**config.mk**
```make
export PLATFORM = asap7
export DESIGN_NAME = lcd_responder
export DESIGN_NICKNAME = d
export VERILOG_FILES = /design/src/rtl/lcd_responder.sv
export SDC_FILE = /design/constraint.sdc
export NUM_CORES = 1
export LEC_CHECK = 0
export ABC_CLOCK_PERIOD_IN_PS = 315
export BUFFER_PORTS_ARGS = -buffer_cell BUFx4_ASAP7_75t_R
export CORE_MARGIN = 1.2
export CORE_UTILIZATION = 42
export CORNER = TC
export DETAILED_ROUTE_END_ITERATION = 10
export GPL_TIMING_DRIVEN = 0
export SLEW_MARGIN = 30
export SYNTH_ARGS = -nofsm -noshare
export SYNTH_HDL_FRONTEND = slang
export SYNTH_SLANG_ARGS = --single-unit
export TNS_END_PERCENT = 10
```
**constraint.sdc**
```tcl
# times in ps, capacitances in fF
create_clock -name clk -period 315 [get_ports clk]
set_input_delay 78.75 -clock clk [delete_from_list [all_inputs] [get_ports clk]]
set_output_delay 78.75 -clock clk [all_outputs]
set_load 2 [all_outputs]
```
**src/rtl/lcd_responder.sv**
```systemverilog
// Receive-side HD44780-subset model: decodes driver writes into a 2x16 display buffer
// and reproduces the controller's busy timing so the design can read back the panel.
module lcd_responder #(
    parameter int unsigned BUSY_CYCLES  = 40,
    parameter int unsigned CLEAR_CYCLES = 64
) (
    input  logic       clk,
    input  logic       rst,
    input  logic       lcd_rs,
    input  logic       lcd_rw,
    input  logic       lcd_e,
    input  logic [7:0] lcd_data,
    input  logic [4:0] rd_index,
    output logic [7:0] rd_char,
    output logic [7:0] bf_addr,
    output logic       busy,
    output logic       display_on,
    output logic       cursor_on,
    output logic       wr_strobe,
    output logic       overrun
);

    localparam int unsigned MaxCycles = (CLEAR_CYCLES > BUSY_CYCLES) ? CLEAR_CYCLES : BUSY_CYCLES;
    localparam int unsigned CntW      = $clog2(MaxCycles + 1);
    localparam logic [7:0]  Space     = 8'h20;

    logic            e_sync1_q, e_sync1_d;
    logic            e_sync2_q, e_sync2_d;
    logic            e_hist_q, e_hist_d;
    logic            cap_rs_q, cap_rs_d;
    logic            cap_rw_q, cap_rw_d;
    logic [7:0]      cap_data_q, cap_data_d;
    logic            cmd_rs_q, cmd_rs_d;
    logic [7:0]      cmd_data_q, cmd_data_d;
    logic            wr_strobe_q, wr_strobe_d;
    logic [CntW-1:0] cnt_q, cnt_d;
    logic            busy_q, busy_d;
    logic [6:0]      ac_q, ac_d;
    logic            inc_q, inc_d;
    logic            display_on_q, display_on_d;
    logic            cursor_on_q, cursor_on_d;
    logic            overrun_q, overrun_d;
    logic            sweep_q, sweep_d;
    logic [4:0]      sweep_ptr_q, sweep_ptr_d;
    logic [7:0]      buf_q [32];
    logic [7:0]      buf_d [32];
    logic [7:0]      rd_char_q, rd_char_d;
    logic [7:0]      bf_addr_q, bf_addr_d;

    logic fall;
    logic accept;
    logic is_clear;

    // DDRAM address walk: line 1 is 0x00-0x0F, line 2 is 0x40-0x4F, crossing between them.
    function automatic logic [6:0] ac_step(input logic [6:0] ac, input logic up);
        if (up) begin
            if (ac == 7'h0F) return 7'h40;
            if (ac == 7'h4F) return 7'h00;
            return ac + 7'd1;
        end
        if (ac == 7'h40) return 7'h0F;
        if (ac == 7'h00) return 7'h4F;
        return ac - 7'd1;
    endfunction

    always_comb begin
        e_sync1_d    = lcd_e;
        e_sync2_d    = e_sync1_q;
        e_hist_d     = e_sync2_q;
        cap_rs_d     = cap_rs_q;
        cap_rw_d     = cap_rw_q;
        cap_data_d   = cap_data_q;
        cmd_rs_d     = cmd_rs_q;
        cmd_data_d   = cmd_data_q;
        ac_d         = ac_q;
        inc_d        = inc_q;
        display_on_d = display_on_q;
        cursor_on_d  = cursor_on_q;
        sweep_d      = sweep_q;
        sweep_ptr_d  = sweep_ptr_q;
        buf_d        = buf_q;

        // Bus is captured while E is high so the value held just before the fall is kept.
        if (e_sync2_q) begin
            cap_rs_d   = lcd_rs;
            cap_rw_d   = lcd_rw;
            cap_data_d = lcd_data;
        end

        fall        = e_hist_q & ~e_sync2_q;
        accept      = fall & ~cap_rw_q & ~busy_q;
        is_clear    = ~cap_rs_q & (cap_data_q == 8'h01);
        wr_strobe_d = accept;
        overrun_d   = overrun_q | (fall & ~cap_rw_q & busy_q);

        if (accept) begin
            cmd_rs_d   = cap_rs_q;
            cmd_data_d = cap_data_q;
        end

        if (accept) begin
            cnt_d = is_clear ? CntW'(CLEAR_CYCLES) : CntW'(BUSY_CYCLES);
        end else if (cnt_q != '0) begin
            cnt_d = cnt_q - CntW'(1);
        end else begin
            cnt_d = cnt_q;
        end
        busy_d = (cnt_d != '0);

        if (sweep_q) begin
            buf_d[sweep_ptr_q] = Space;
            sweep_ptr_d        = sweep_ptr_q + 5'd1;
            if (sweep_ptr_q == 5'd31) begin
                sweep_d = 1'b0;
            end
        end

        if (wr_strobe_q) begin
            if (cmd_rs_q) begin
                if (ac_q[6:4] == 3'b000) begin
                    buf_d[{1'b0, ac_q[3:0]}] = cmd_data_q;
                end else if (ac_q[6:4] == 3'b100) begin
                    buf_d[{1'b1, ac_q[3:0]}] = cmd_data_q;
                end
                ac_d = ac_step(ac_q, inc_q);
            end else if (cmd_data_q[7]) begin
                ac_d = cmd_data_q[6:0];
            end else if (cmd_data_q[6:4] == 3'b000) begin
                // Shift, function set and CGRAM address fall outside this branch untouched.
                if (cmd_data_q[3]) begin
                    display_on_d = cmd_data_q[2];
                    cursor_on_d  = cmd_data_q[1];
                end else if (cmd_data_q[2]) begin
                    inc_d = cmd_data_q[1];
                end else if (cmd_data_q[1]) begin
                    ac_d = 7'h00;
                end else if (cmd_data_q[0]) begin
                    ac_d        = 7'h00;
                    inc_d       = 1'b1;
                    buf_d[0]    = Space;
                    sweep_d     = 1'b1;
                    sweep_ptr_d = 5'd1;
                end
            end
        end

        rd_char_d = buf_q[rd_index];
        bf_addr_d = {busy_d, ac_d};
    end

    always_ff @(posedge clk or negedge rst) begin
        if (!rst) begin
            e_sync1_q    <= 1'b0;
            e_sync2_q    <= 1'b0;
            e_hist_q     <= 1'b0;
            cap_rs_q     <= 1'b0;
            cap_rw_q     <= 1'b0;
            cap_data_q   <= 8'h00;
            cmd_rs_q     <= 1'b0;
            cmd_data_q   <= 8'h00;
            wr_strobe_q  <= 1'b0;
            cnt_q        <= '0;
            busy_q       <= 1'b0;
            ac_q         <= 7'h00;
            inc_q        <= 1'b1;
            display_on_q <= 1'b0;
            cursor_on_q  <= 1'b0;
            overrun_q    <= 1'b0;
            sweep_q      <= 1'b0;
            sweep_ptr_q  <= 5'd0;
            for (int i = 0; i < 32; i++) begin
                buf_q[i] <= Space;
            end
            rd_char_q    <= Space;
            bf_addr_q    <= 8'h00;
        end else begin
            e_sync1_q    <= e_sync1_d;
            e_sync2_q    <= e_sync2_d;
            e_hist_q     <= e_hist_d;
            cap_rs_q     <= cap_rs_d;
            cap_rw_q     <= cap_rw_d;
            cap_data_q   <= cap_data_d;
            cmd_rs_q     <= cmd_rs_d;
            cmd_data_q   <= cmd_data_d;
            wr_strobe_q  <= wr_strobe_d;
            cnt_q        <= cnt_d;
            busy_q       <= busy_d;
            ac_q         <= ac_d;
            inc_q        <= inc_d;
            display_on_q <= display_on_d;
            cursor_on_q  <= cursor_on_d;
            overrun_q    <= overrun_d;
            sweep_q      <= sweep_d;
            sweep_ptr_q  <= sweep_ptr_d;
            buf_q        <= buf_d;
            rd_char_q    <= rd_char_d;
            bf_addr_q    <= bf_addr_d;
        end
    end

    assign rd_char    = rd_char_q;
    assign bf_addr    = bf_addr_q;
    assign busy       = busy_q;
    assign display_on = display_on_q;
    assign cursor_on  = cursor_on_q;
    assign wr_strobe  = wr_strobe_q;
    assign overrun    = overrun_q;

endmodule

```
**asap7_excerpts/config.mk**
```make
# Some lines of asap7/config.mk
# The design's config.mk overrides what is set with ?=.
export DONT_USE_CELLS          = *x1p*_ASAP7* *xp*_ASAP7*
export DONT_USE_CELLS          += SDF* ICG*
export MIN_ROUTING_LAYER       ?= M2
export MIN_CLK_ROUTING_LAYER   ?= M4
export MAX_ROUTING_LAYER       ?= M7
```
**asap7_excerpts/tech.lef**
```lef
# Some lines of asap7/lef/asap7_tech_1x_201209.lef
LAYER M2
  TYPE ROUTING ;
  DIRECTION HORIZONTAL ;
  WIDTH 0.018 ;
  PITCH 0.045 0.036 ;
END M2
LAYER M3
  TYPE ROUTING ;
  DIRECTION VERTICAL ;
  PITCH 0.036 ;
  WIDTH 0.018 ;
END M3
LAYER M4
  TYPE ROUTING ;
  DIRECTION HORIZONTAL ;
  PITCH 0.048 ;
  WIDTH 0.024 ;
END M4
LAYER M5
  TYPE ROUTING ;
  DIRECTION VERTICAL ;
  PITCH 0.048 ;
  WIDTH 0.024 ;
END M5
LAYER M6
  TYPE ROUTING ;
  DIRECTION HORIZONTAL ;
  PITCH 0.064 ;
  WIDTH 0.032 ;
END M6
LAYER M7
  TYPE ROUTING ;
  DIRECTION VERTICAL ;
  PITCH 0.064 ;
  WIDTH 0.032 ;
  TYPE ROUTING ;
  DIRECTION VERTICAL ;
END M7
# Some lines of asap7/lef/asap7sc7p5t_28_R_1x_220121a.lef
SITE asap7sc7p5t
  CLASS CORE ;
  SIZE 0.054 BY 0.270 ;
END asap7sc7p5t
```
**asap7_excerpts/setRC.tcl**
```tcl
# Some lines of asap7/setRC.tcl
# Resistance in kohm and capacitance in fF, per um of wire. Final timing uses extracted values instead.
set_layer_rc -layer M2 -resistance 4.62311E-02 -capacitance 1.84542E-01
set_layer_rc -layer M3 -resistance 3.63251E-02 -capacitance 1.53955E-01
set_layer_rc -layer M4 -resistance 2.03083E-02 -capacitance 1.89434E-01
set_layer_rc -layer M5 -resistance 1.93005E-02 -capacitance 1.71593E-01
set_layer_rc -layer M6 -resistance 1.18619E-02 -capacitance 1.76146E-01
set_layer_rc -layer M7 -resistance 1.25311E-02 -capacitance 1.47030E-01
set_wire_rc -signal -resistance 3.23151E-02 -capacitance 1.73323E-01
set_wire_rc -clock -resistance 5.13971E-02 -capacitance 1.44549E-01
```
**asap7_excerpts/cells.lib**
```liberty
/* Parts of the Liberty data used for synthesis and timing (excerpt, values as in the source).
   Cells: for some kinds of gate, the type with the most instances after synthesis of run 1. It also
   covers part of the worst setup path after layout of run 1. Delay tables are given for some arcs
   of that path. Units and nominal conditions, the same in each file, are given once. Other cells,
   attributes and tables are omitted. */
/* asap7/lib/NLDM/asap7sc7p5t_OA_RVT_TT_nldm_211120.lib.gz */
library (asap7sc7p5t_OA_RVT_TT_nldm_211120) {
  delay_model : table_lookup;
  capacitive_load_unit (1,ff);
  leakage_power_unit : "1pW";
  time_unit : "1ps";
  voltage_unit : "1V";
  nom_temperature : 25;
  nom_voltage : 0.7;
  operating_conditions (PVT_0P7V_25C) {
    process : 1;
    temperature : 25;
    voltage : 0.7;
  }
  cell (OAI21x1_ASAP7_75t_R) {
    area : 0.11664;
    leakage_power () {
      value : 140.085;
    }
    pin (Y) {
      direction : output;
      function : "(!A1 * !A2) + (!B)";
    }
    pin (A1) {
      direction : input;
      capacitance : 1.1124;
      rise_capacitance : 1.1124;
      fall_capacitance : 1.09705;
    }
    pin (A2) {
      direction : input;
      capacitance : 0.952497;
      rise_capacitance : 0.952497;
      fall_capacitance : 0.952422;
    }
    pin (B) {
      direction : input;
      capacitance : 1.25069;
      rise_capacitance : 1.24855;
      fall_capacitance : 1.25069;
    }
  }
}
/* asap7/lib/NLDM/asap7sc7p5t_SEQ_RVT_TT_nldm_220123.lib */
library (asap7sc7p5t_SEQ_RVT_TT_nldm_220123) {
  lu_table_template (delay_template_7x7) {
    variable_1 : input_net_transition;
    variable_2 : total_output_net_capacitance;
  }
  cell (DFFASRHQNx1_ASAP7_75t_R) {
    area : 0.37908;
    leakage_power () {
      value : 288.555;
    }
    pin (QN) {
      direction : output;
      function : "IQN";
      timing () {
        related_pin : "CLK";
        timing_sense : non_unate;
        timing_type : rising_edge;
        cell_fall (delay_template_7x7) {
          index_1 ("5, 10, 20, 40, 80, 160, 320");
          index_2 ("0.72, 1.44, 2.88, 5.76, 11.52, 23.04, 46.08");
          values ( \
            "52.3163, 58.133, 67.2161, 80.6453, 102.26, 141.037, 216.121", \
            "54.0278, 59.8579, 68.9454, 82.3745, 103.994, 142.767, 217.848", \
            "57.3852, 63.2169, 72.3062, 85.7377, 107.359, 146.133, 221.215", \
            "63.0432, 68.8819, 77.9739, 91.4094, 113.046, 151.79, 226.828", \
            "71.2421, 77.1001, 86.1947, 99.6339, 121.274, 160.028, 235.072", \
            "82.509, 88.3227, 97.4044, 110.844, 132.466, 171.227, 246.26", \
            "97.6352, 103.419, 112.47, 125.896, 147.549, 186.348, 261.403" \
          );
        }
      }
    }
    pin (CLK) {
      direction : input;
      capacitance : 0.462899;
      rise_capacitance : 0.462899;
      fall_capacitance : 0.461096;
    }
    pin (D) {
      direction : input;
      capacitance : 0.561679;
      rise_capacitance : 0.561679;
      fall_capacitance : 0.558755;
    }
    pin (RESETN) {
      direction : input;
      capacitance : 0.73979;
      rise_capacitance : 0.73979;
      fall_capacitance : 0.737324;
    }
    pin (SETN) {
      direction : input;
      capacitance : 1.07945;
      rise_capacitance : 1.07724;
      fall_capacitance : 1.07945;
    }
    ff (IQN,IQNN) {
      clear : "!SETN";
      clocked_on : "CLK";
      next_state : "!D";
      preset : "!RESETN";
    }
  }
}
/* asap7/lib/NLDM/asap7sc7p5t_SIMPLE_RVT_TT_nldm_211120.lib.gz */
library (asap7sc7p5t_SIMPLE_RVT_TT_nldm_211120) {
  lu_table_template (delay_template_7x7_x1) {
    variable_1 : input_net_transition;
    variable_2 : total_output_net_capacitance;
  }
  cell (NAND2x1_ASAP7_75t_R) {
    area : 0.08748;
    leakage_power () {
      value : 91.2355;
    }
    pin (Y) {
      direction : output;
      function : "(!A) + (!B)";
    }
    pin (A) {
      direction : input;
      capacitance : 0.990183;
      rise_capacitance : 0.990183;
      fall_capacitance : 0.953971;
    }
    pin (B) {
      direction : input;
      capacitance : 0.990331;
      rise_capacitance : 0.988843;
      fall_capacitance : 0.990331;
    }
  }
  cell (OR3x1_ASAP7_75t_R) {
    area : 0.08748;
    leakage_power () {
      value : 98.7865;
    }
    pin (Y) {
      direction : output;
      function : "(A) + (B) + (C)";
      timing () {
        related_pin : "B";
        timing_sense : positive_unate;
        timing_type : combinational;
        cell_rise (delay_template_7x7_x1) {
          index_1 ("5, 10, 20, 40, 80, 160, 320");
          index_2 ("0.72, 1.44, 2.88, 5.76, 11.52, 23.04, 46.08");
          values ( \
            "13.835, 16.9088, 22.7416, 34.1775, 56.9089, 102.297, 192.989", \
            "15.564, 18.6326, 24.4727, 35.9151, 58.6513, 104.04, 194.734", \
            "18.5964, 21.6863, 27.5411, 39.0138, 61.7936, 107.149, 197.887", \
            "22.7478, 25.8686, 31.7771, 43.2836, 66.0511, 111.463, 202.177", \
            "28.2969, 31.4438, 37.3344, 48.8049, 71.7245, 117.19, 207.858", \
            "35.3496, 38.7073, 44.6286, 56.1119, 78.9543, 124.601, 215.412", \
            "43.5154, 47.1063, 53.3978, 64.7669, 87.5583, 133.073, 224.447" \
          );
        }
      }
    }
    pin (A) {
      direction : input;
      capacitance : 0.591509;
      rise_capacitance : 0.591509;
      fall_capacitance : 0.589412;
    }
    pin (B) {
      direction : input;
      capacitance : 0.553062;
      rise_capacitance : 0.541743;
      fall_capacitance : 0.553062;
    }
    pin (C) {
      direction : input;
      capacitance : 0.553348;
      rise_capacitance : 0.540973;
      fall_capacitance : 0.553348;
    }
  }
}
```
# ---- After elaboration in Yosys (flattened, before gate mapping)
# Cells that the tools add are included.
dict set report totals {
  register_bits 320
  output_inout_bits 21
}
dict set report classes {
  addsub 4
  n_lt_le_gt_ge 7
  eq_ne 7
  mux 87
  bitwise_logic 20
  n_reduce_logical 11
}
# operator n
set ops {}
lappend ops {{$mux 256} 4}
lappend ops {{$bwmux 256} 2}
lappend ops {{$mux 248} 1}
lappend ops {{$and 224x224->224} 1}
lappend ops {{$not 224->224} 1}
lappend ops {{$mux 7} 21}
lappend ops {{$demux 8 s5} 3}
lappend ops {{$mux 8} 12}
lappend ops {{$mux 5} 9}
lappend ops {{$bmux 8 s5} 1}
lappend ops {{$mux 1} 34}
lappend ops {{$or 32x32->32} 1}
lappend ops {{$ge 6x6->1 const B} 4}
lappend ops {{$lt 6x1->1 const B} 3}
lappend ops {{$not 5->6} 3}
lappend ops {{$eq 7x7->1 const B} 2}
lappend ops {{$reduce_bool 7->1} 2}
lappend ops {{$sub 7x1->7 const B} 2}
lappend ops {{$eq 8x1->1 const B} 1}
lappend ops {{$add 7x1->7 const B} 1}
lappend ops {{$eq 7x4->1 const B} 1}
lappend ops {{$logic_not 7->1} 1}
lappend ops {{$not 1->1} 7}
lappend ops {{$reduce_and 7->1} 1}
lappend ops {{11 further kinds} 18}

# ---- Logic depth before layout (Yosys ltp)
# Gate-level depths: netlist of run 1.
dict set report depth {
  depth_word 19
  depth_mapped 8
}

# ---- Worst setup path after synthesis of run 1
# OpenSTA, ideal clock, no wires.
dict set report synth_timing {
  kind {register to register}
  startpoint {reg wr_strobe_q (netlist: wr_strobe)}
  endpoint {reg buf_q[45] in the netlist's numbering}
  setup_ps 19.0
  arrival_time_ps 277.0
  t_required_ps 296.0
  path_slack_ps 19.1
  path_stages_with_launch 9
  n_path_buf 3
  period_less_slack_ps 295.9
  cell_sequence {DFFASRHQNx1 -> BUFx6f -> OR2x2 -> OR3x2 -> BUFx6f -> OR3x1 -> BUFx6f -> OAI21x1 -> OA22x2}
}
# item line
set synth_lines {}
lappend synth_lines {{start, declared} 35} ;# logic wr_strobe_q, wr_strobe_d;
lappend synth_lines {{start signal, assigned} 185} ;# wr_strobe_q <= wr_strobe_d;
lappend synth_lines {{end signal, assigned by index} 172} ;# buf_q[i] <= Space;
lappend synth_lines {{end signal, assigned} 195} ;# buf_q <= buf_d;
lappend synth_lines {{end, declared} 45} ;# logic [7:0] buf_q [32];

# ---- Cells and area after synthesis of run 1, for the excerpt's cell types
# lib_cell n total_area_um2
set synth_cells_by_type {}
lappend synth_cells_by_type {DFFASRHQNx1 312 118.273}
lappend synth_cells_by_type {NAND2x1 294 25.719}
lappend synth_cells_by_type {OR3x1 212 18.546}
lappend synth_cells_by_type {OAI21x1 172 20.062}
lappend synth_cells_by_type {{other types (32)} 626 61.382}
lappend synth_cells_by_type {{all cells} 1616 243.982}

# ---- Worst setup path after layout of run 1, arc by arc
# Loads are pin plus wire capacitance. Wire resistance can move a delay away from a plain table lookup.
dict set report layout_path_start {
  kind {register to register}
  launch_clk_at_ps 86.8
}
# lib_cell arc edge_in_out wire_delay_in_ps input_transition_ps fanout load_fF arc_delay_ps t_out_ps
set layout_arcs {}
lappend layout_arcs {DFFASRHQNx1 {CLK to QN} {rise to fall} 0.0 16.5 6 5.28 82.1 169.0}
lappend layout_arcs {BUFx4f {A to Y} {fall to fall} 0.3 55.5 10 10.72 39.8 209.1}
lappend layout_arcs {NAND2x1 {A to Y} {fall to rise} 1.3 25.5 9 8.08 46.9 257.3}
lappend layout_arcs {OR3x1 {B to Y} {rise to rise} 0.5 81.2 1 1.25 30.7 288.4}
lappend layout_arcs {BUFx6f {A to Y} {rise to rise} 0.1 15.7 8 11.64 23.3 311.8}
lappend layout_arcs {OAI21x1 {B to Y} {rise to fall} 0.3 23.5 4 4.23 24.1 336.2}
lappend layout_arcs {BUFx6f {A to Y} {fall to fall} 0.7 38.3 3 4.17 27.5 364.4}
lappend layout_arcs {OAI22x1 {B1 to Y} {fall to rise} 1.0 11.3 1 0.84 14.3 379.6}
dict set report layout_capture {
  arrival_time_ps 379.7
  t_required_ps 380.5
  path_slack_ps 0.8
}

==> results of run 1 <==
[worst max-delay path, cell delays in order, from the launching register on]
cell	delay, ps
DFFASRHQNx1	82
BUFx4f	40
NAND2x1	47
OR3x1	31
BUFx6f	23
OAI21x1	24
BUFx6f	28
OAI22x1	14
[power breakdown]
group / internal [W] / leakage [nW] / switching [W]
Clock: 0.000454 / 11.2 / 0.000443
Sequential: 0.000824 / 45.2 / 0.0000700
Combinational: 0.000337 / 148 / 0.000746
Total: 0.00161 / 204 / 0.00126
[metal layers]
layer	wire [µm]	share of wire [%]	vias up	track usage, %
M7	0	0	-	0
M6	0	0	0	0
M5	98	1.4	2	1.37
M4	817	12	93	3.03
M3	3350	49	1392	23.2
M2	2570	38	10600	28.3
M1	-	-	6139	-
[timing repair]
item	in CTS	in global routing
setup buffers	4	4
hold buffers	1	0
setup endpoints to repair	26	54
hold endpoints to repair	1	0
resized for setup	14	5
pin swaps	0	2
[metrics by stage]
stage                     instance area, µm²  cells
after global placement                   266   2140
final                                    278   2187
after CTS                                277   2182
after floorplan                          258   1927
after detailed placement                 268   2144
after global routing                     278   2187
[worst paths after layout]
path | startpoint | to | slack (ps) | cells after the start
hold reg to reg | e_sync1_q | e_hist_d | 47 | 1
max in group asynchronous | rst | inc_q | 80 | 5
setup / recovery | bf_addr[2] | buf_q[41] | 0.8 | 7
min in group clk | lcd_data[3] | cap_data_q[3] | 12 | 3
hold / removal | rst | buf_q[148] | 7 | 2
setup reg to reg | bf_addr[2] | buf_q[41] | 0.8 | 7
[cell usage after synthesis, drive strengths merged]
cell type	count
OAI22	66
OA22	10
AND3	24
NAND2	295
NAND3	1
OR3	213
XNOR2	6
OAI21	172
AO21	14
OR4	23
BUF	131
INV	79
OA222	1
OA211	7
AND5	3
OA21	80
OR2	8
AND4	18
AND2	36
AOI21	9
AO221	1
AO33	58
DFFASRHQN	312
OA31	1
OR5	2
TIEHI	1
NOR2	38
AO32	7
[state kept, by name (all words and copies together) (netlist names)]
name / count
e_hist_d: 1
overrun: 1
cap_rw_q: 1
rd_char: 8
inc_q: 1
bf_addr: 8
cap_rs_q: 1
cnt_q: 7
wr_strobe: 1
display_on: 1
cmd_data_q: 8
e_sync1_q: 1
cap_data_q: 8
e_hist_q: 1
cmd_rs_q: 1
buf_q: 256
cursor_on: 1
sweep_ptr_q: 5
sweep_q: 1
[cells by family (layout without fill, tap and decap cells)]
family / Yosys count / in the layout / share of synthesized area, %
XOR/XNOR: 6 / 6 / 0.394
AO/OA/AOI/OAI: 426 / 426 / 21.4
flip-flops: 312 / 312 / 48.5
buffers and inverters: 210 / 294 / 5.62
other: 1 / 312 / 0.0179
AND/OR/NAND/NOR: 661 / 661 / 24.1
[area by class of cell]
cell class	instances	area (µm²)	area share, %
Buffer	131	10.3	3.71
Tie cell	312	13.6	4.91
Timing Repair Buffer	51	7.19	2.59
Sequential cell	312	118	42.6
Clock buffer	24	6.55	2.36
Tap cell	176	5.13	1.85
Inverter	79	3.53	1.27
Clock inverter	9	1.08	0.388
Multi-Input combinational cell	1093	112	40.4
==> key figures, run 1 <==
Run status
  – Outcome: finished clean

Yosys
  – Area leader, netlist: DFFASRHQNx1
  – Post-synth top area share: about 48%
  – Cell Area, Synth: around 240 µm²
  – Post-synthesis sequential area ratio: about half
  – Syn Area/Cell: roughly 0.15 µm²
  – Top cells by area, synth: DFFASRHQNx1, NAND2x1, OAI21x1
  – Post-Synthesis Cells: 1616
  – #FFs+latches synth: between 300 and 400
  – Netlist cell types: 36
  – Syn. warnings: 1

Detailed routing
  – Via density: around 8.4
  – Via count: between 15k and 20k
  – Routed WL per cell: approximately 3.1 µm
  – Number of DRC markers in iteration 0: 532
  – Routed WL: roughly 6800 µm
  – Post-route ant nets: 0
  – DR pass1 iterations: 4
  – DR DRC count: 0

Placed design
  – Pre-CTS setup slack: -25.4 ps
  – DPL Wire Length: 4910 µm
  – RePlAce Congestion: ~0.60
  – PortBufs: 37

GRT
  – Largest net degree at the start of global routing: 88
  – Gr ovfl total: 0
  – First-pass GRT wire length: between 9000 and 10000 µm
  – Number of global-route vias before repair: 15.6k
  – Global Route Usage Sum: a little under an eighth

Final layout
  – Total Nets Final: between 2k and 2.5k
  – Share of layout cells above drive strength 1: between 20% and 30%
  – Synth-to-layout area growth: 13.9%
  – Commonest non-fill, non-tap cells in the layout: DFFASRHQNx1, TIEHIx1, NAND2x1
  – Filler instances: between 2k and 3k
  – Util after Layout: approximately 49%
  – N_diodes: 0

Timing
  – Final Hold Fails: 0
  – Tmin final: approximately 310 ps
  – Period utilization: ~100%
  – Slew @ Worst Pin: between 200 and 250 ps
  – Fin Clk Skew: between 10 and 15 ps
  – Slew Limit Fails: 0
  – Fmax: 3180 MHz
  – RSZ-0062 raised after global routing: true
  – Final WS setup: just under 0.8 ps
  – Total Neg Setup Slack: 0 ps
  – Min Hold Slack: approximately 7.5 ps
  – Setup violators final: 0
  – Slew HR: 33.3%

Power
  – Tot Pwr: 0.00287 W
  – Leakage power: between 200 and 250 nW
  – Pwr dens: approximately 10000 mW/mm²
  – Worst vdd ir: about 0.005 V

Clock network
  – CTS buffer count: 19
  – Worst-path clk slew: 19 ps
  – Worst skew pair latency: between 90 and 100 ps
  – H-tree lvl count: 1
  – Clk sink count: 312
  – Clk buf depth: 3
  – CTS root buf: BUFx8
  – CTS tree: done

Floorplanning
  – Core area: about 570 µm²
  – Die H: approximately 27 µm
  – Initial core utilization: a little over two fifths
  – Site Rows: a little under 90
  – IO Count: 39
  – Die X: roughly 27 µm
  – Die area: ~700 µm²

Critical path
  – Crit path required time: about 380 ps
  – Startpoint types: flip-flop
  – CP endpoint kind: flip-flop
  – WP data arrival: ~380 ps
  – Max FO, Critical Path: 10
  – Setup CP Type: flip-flop to flip-flop

Worst hold path
  – Worst Hold Class: input pin to asynchronous set/reset pin

Flow run
  – Max_cap viols: 0
Note: power is estimated with default switching activity, not from simulation.
==> inputs of run 2 (changes only) <==
Settings changed: RECOVER_POWER set to 25.
==> key figures, run 2 (synthesized netlist as in run 1, its figures left out) <==
Run status
  – Outcome: complete, but fails checks
  – Failing checks: max-slew violations

Power
  – Worst vdd ir: 0.00502 V (about the same)
  – Pwr dens: 10400 mW/mm² (+0.13%)
  – Leakage power: 203 nW (-0.43%)
  – Tot Pwr: 0.00287 W (about the same)

Floorplanning
  – Die area: 702 µm² (unchanged)
  – Die H: 26.5 µm (unchanged)
  – Die X: 26.5 µm (unchanged)
  – IO Count: 39 (unchanged)
  – Core area: 571 µm² (unchanged)
  – Initial core utilization: 42.7% (unchanged)
  – Site Rows: 88 (unchanged)

Clock network
  – CTS buffer count: 19 (unchanged)
  – Clk sink count: 312 (unchanged)
  – CTS root buf: BUFx8
  – Worst-path clk slew: 19 ps (about the same)
  – Worst skew pair latency: 93 ps (about the same)
  – H-tree lvl count: 1 (unchanged)
  – Clk buf depth: 3 (unchanged)
  – CTS tree: done

Detailed routing
  – Via density: 8.34 (about the same)
  – DR DRC count: 0 (unchanged)
  – Post-route ant nets: 0 (unchanged)
  – DR pass1 iterations: 4 (unchanged)
  – Routed WL: 6830 µm (about the same)
  – Routed WL per cell: 3.12 µm (about the same)
  – Number of DRC markers in iteration 0: 532 (unchanged)
  – Via count: 18.3k (-0.071%)

Critical path
  – Crit-path most repeated cell: BUFx6f
  – CP cell instances: BUFx4f, NAND2x1, OR3x1, BUFx6f, OAI21x1, BUFx6f, OAI22x1
  – WP data arrival: 380 ps (about the same)
  – Crit path buf inv count: 3 (unchanged)
  – Critical path's slowest cell: DFFASRHQNx1
  – Largest delay share family, worst path: buffers and inverters
  – R2R depth: 7 (unchanged)
  – Crit path required time: 380 ps (about the same)
  – Max FO, Critical Path: 10 (unchanged)
  – CP endpoint kind: flip-flop
  – Startpoint types: flip-flop
  – Critical path depth: 7 (unchanged)
  – Critical path's largest stage delay: 82 ps (about the same)
  – Setup CP Type: flip-flop to flip-flop

Worst hold path
  – Worst Hold Class: input pin to asynchronous set/reset pin

Final layout
  – Total Nets Final: 2017 (unchanged)
  – Largest Register: buf_q
  – Synth-to-layout area growth: 13.7%
  – Final Instance Area: 277 µm² (-0.18%)
  – Commonest non-fill, non-tap cells in the layout: DFFASRHQNx1, TIEHIx1, NAND2x1
  – Share of layout cells above drive strength 1: 22.0% (unchanged)
  – N_diodes: 0 (unchanged)
  – Max reg flops: 256 (unchanged)

Timing
  – Period utilization: 99.8% (unchanged)
  – Min Hold Slack: 11.2 ps (+3.72 ps)
  – Tmin final: 314 ps (unchanged)
  – Final Hold Fails: 0 (unchanged)
  – Fmax: 3180 MHz (unchanged)
  – Setup violators final: 0 (unchanged)
  – RSZ-0062 raised after global routing: true
  – Slew @ Worst Pin: 349 ps (+135 ps)
  – Slew HR: -8.97% (-42 points)
  – Total Neg Setup Slack: 0 ps (unchanged)
  – Slew Limit Fails: 64 (+64)
  – Fin Clk Skew: 10.6 ps (+0.000700 ps)

Placed design
  – PortBufs: 37 (unchanged)
  – RePlAce Congestion: 0.600 (unchanged)
  – DPL Wire Length: 4910 µm (unchanged)
  – DP Area: 268 µm² (unchanged)

GRT
  – Largest net degree at the start of global routing: 88 (unchanged)
  – Gr ovfl total: 0 (unchanged)
  – Number of global-route vias before repair: 15.6k (unchanged)
  – Global Route Usage Sum: 11.4% (unchanged)
  – First-pass GRT wire length: 9870 µm (unchanged)

Flow run
  – Max_cap viols: 0 (unchanged)
[run 2: cell count changes in the layout (fill, tap and decap cells not counted)]
cell and delta:
BUFx24 -1, BUFx12 -1, BUFx4 +1, BUFx2 +1
[run 2: worst paths after layout]
path	from	end	slack, ps
setup / recovery	bf_addr[2]	buf_q[41]	0.8
hold / removal	rst	buf_q[148]	11
setup reg to reg	bf_addr[2]	buf_q[41]	0.8
hold reg to reg	e_sync1_q	e_hist_d	47
max in group asynchronous	rst	buf_q[53]	25
min in group clk	lcd_data[3]	cap_data_q[3]	12
[run 2: metal layers]
layer  vias up  routed length [µm]  global-route usage [%]
M1        6139                   -                       -
M5           2                  97                    1.37
M4          91                 819                    3.03
M7           -                   0                       0
M6           0                   0                       0
M3        1389                3350                    23.2
M2       10600                2560                    28.3
[run 2: timing repair]
action / 4_1_cts / 5_1_grt
hold endpoints to repair: 1 / 0
setup endpoints to repair: 26 / 54
pin swaps: 0 / 2
resized for setup: 14 / 5
setup buffers: 4 / 4
hold buffers: 1 / 0
[run 2: report_power, final]
| part | leakage [nW] | switching (W) | internal [W] | total (W) |
|---|---|---|---|---|
| registers | 45.2 | 0.0000700 | 0.000824 | 0.000894 |
| clock network | 11.2 | 0.000443 | 0.000454 | 0.000897 |
| logic | 147 | 0.000746 | 0.000335 | 0.00108 |
[run 2: final cells by class]
class,count,area [µm²]
fillers,2888,294
flip-flops and latches,312,118
multi-input cells,1093,112
tie cells,312,13.6
plain buffers,131,10.3
repair buffers,51,6.69
clock buffers,24,6.55
well taps,176,5.13
inverters,79,3.53
clock inverters,9,1.08
[run 2: per-stage QoR]
stage | setup WS [ps] | utilization (%) | std cells
6_report | 0.772 | 48.6 | 2187
2_1_floorplan | 19.1 | - | 1927
5_1_grt | -7.43 | 48.6 | 2187
3_5_place_dp | -25.4 | 47.0 | 2144
3_3_place_gp | -238 | 46.7 | 2140
4_1_cts | 0.254 | 48.5 | 2182
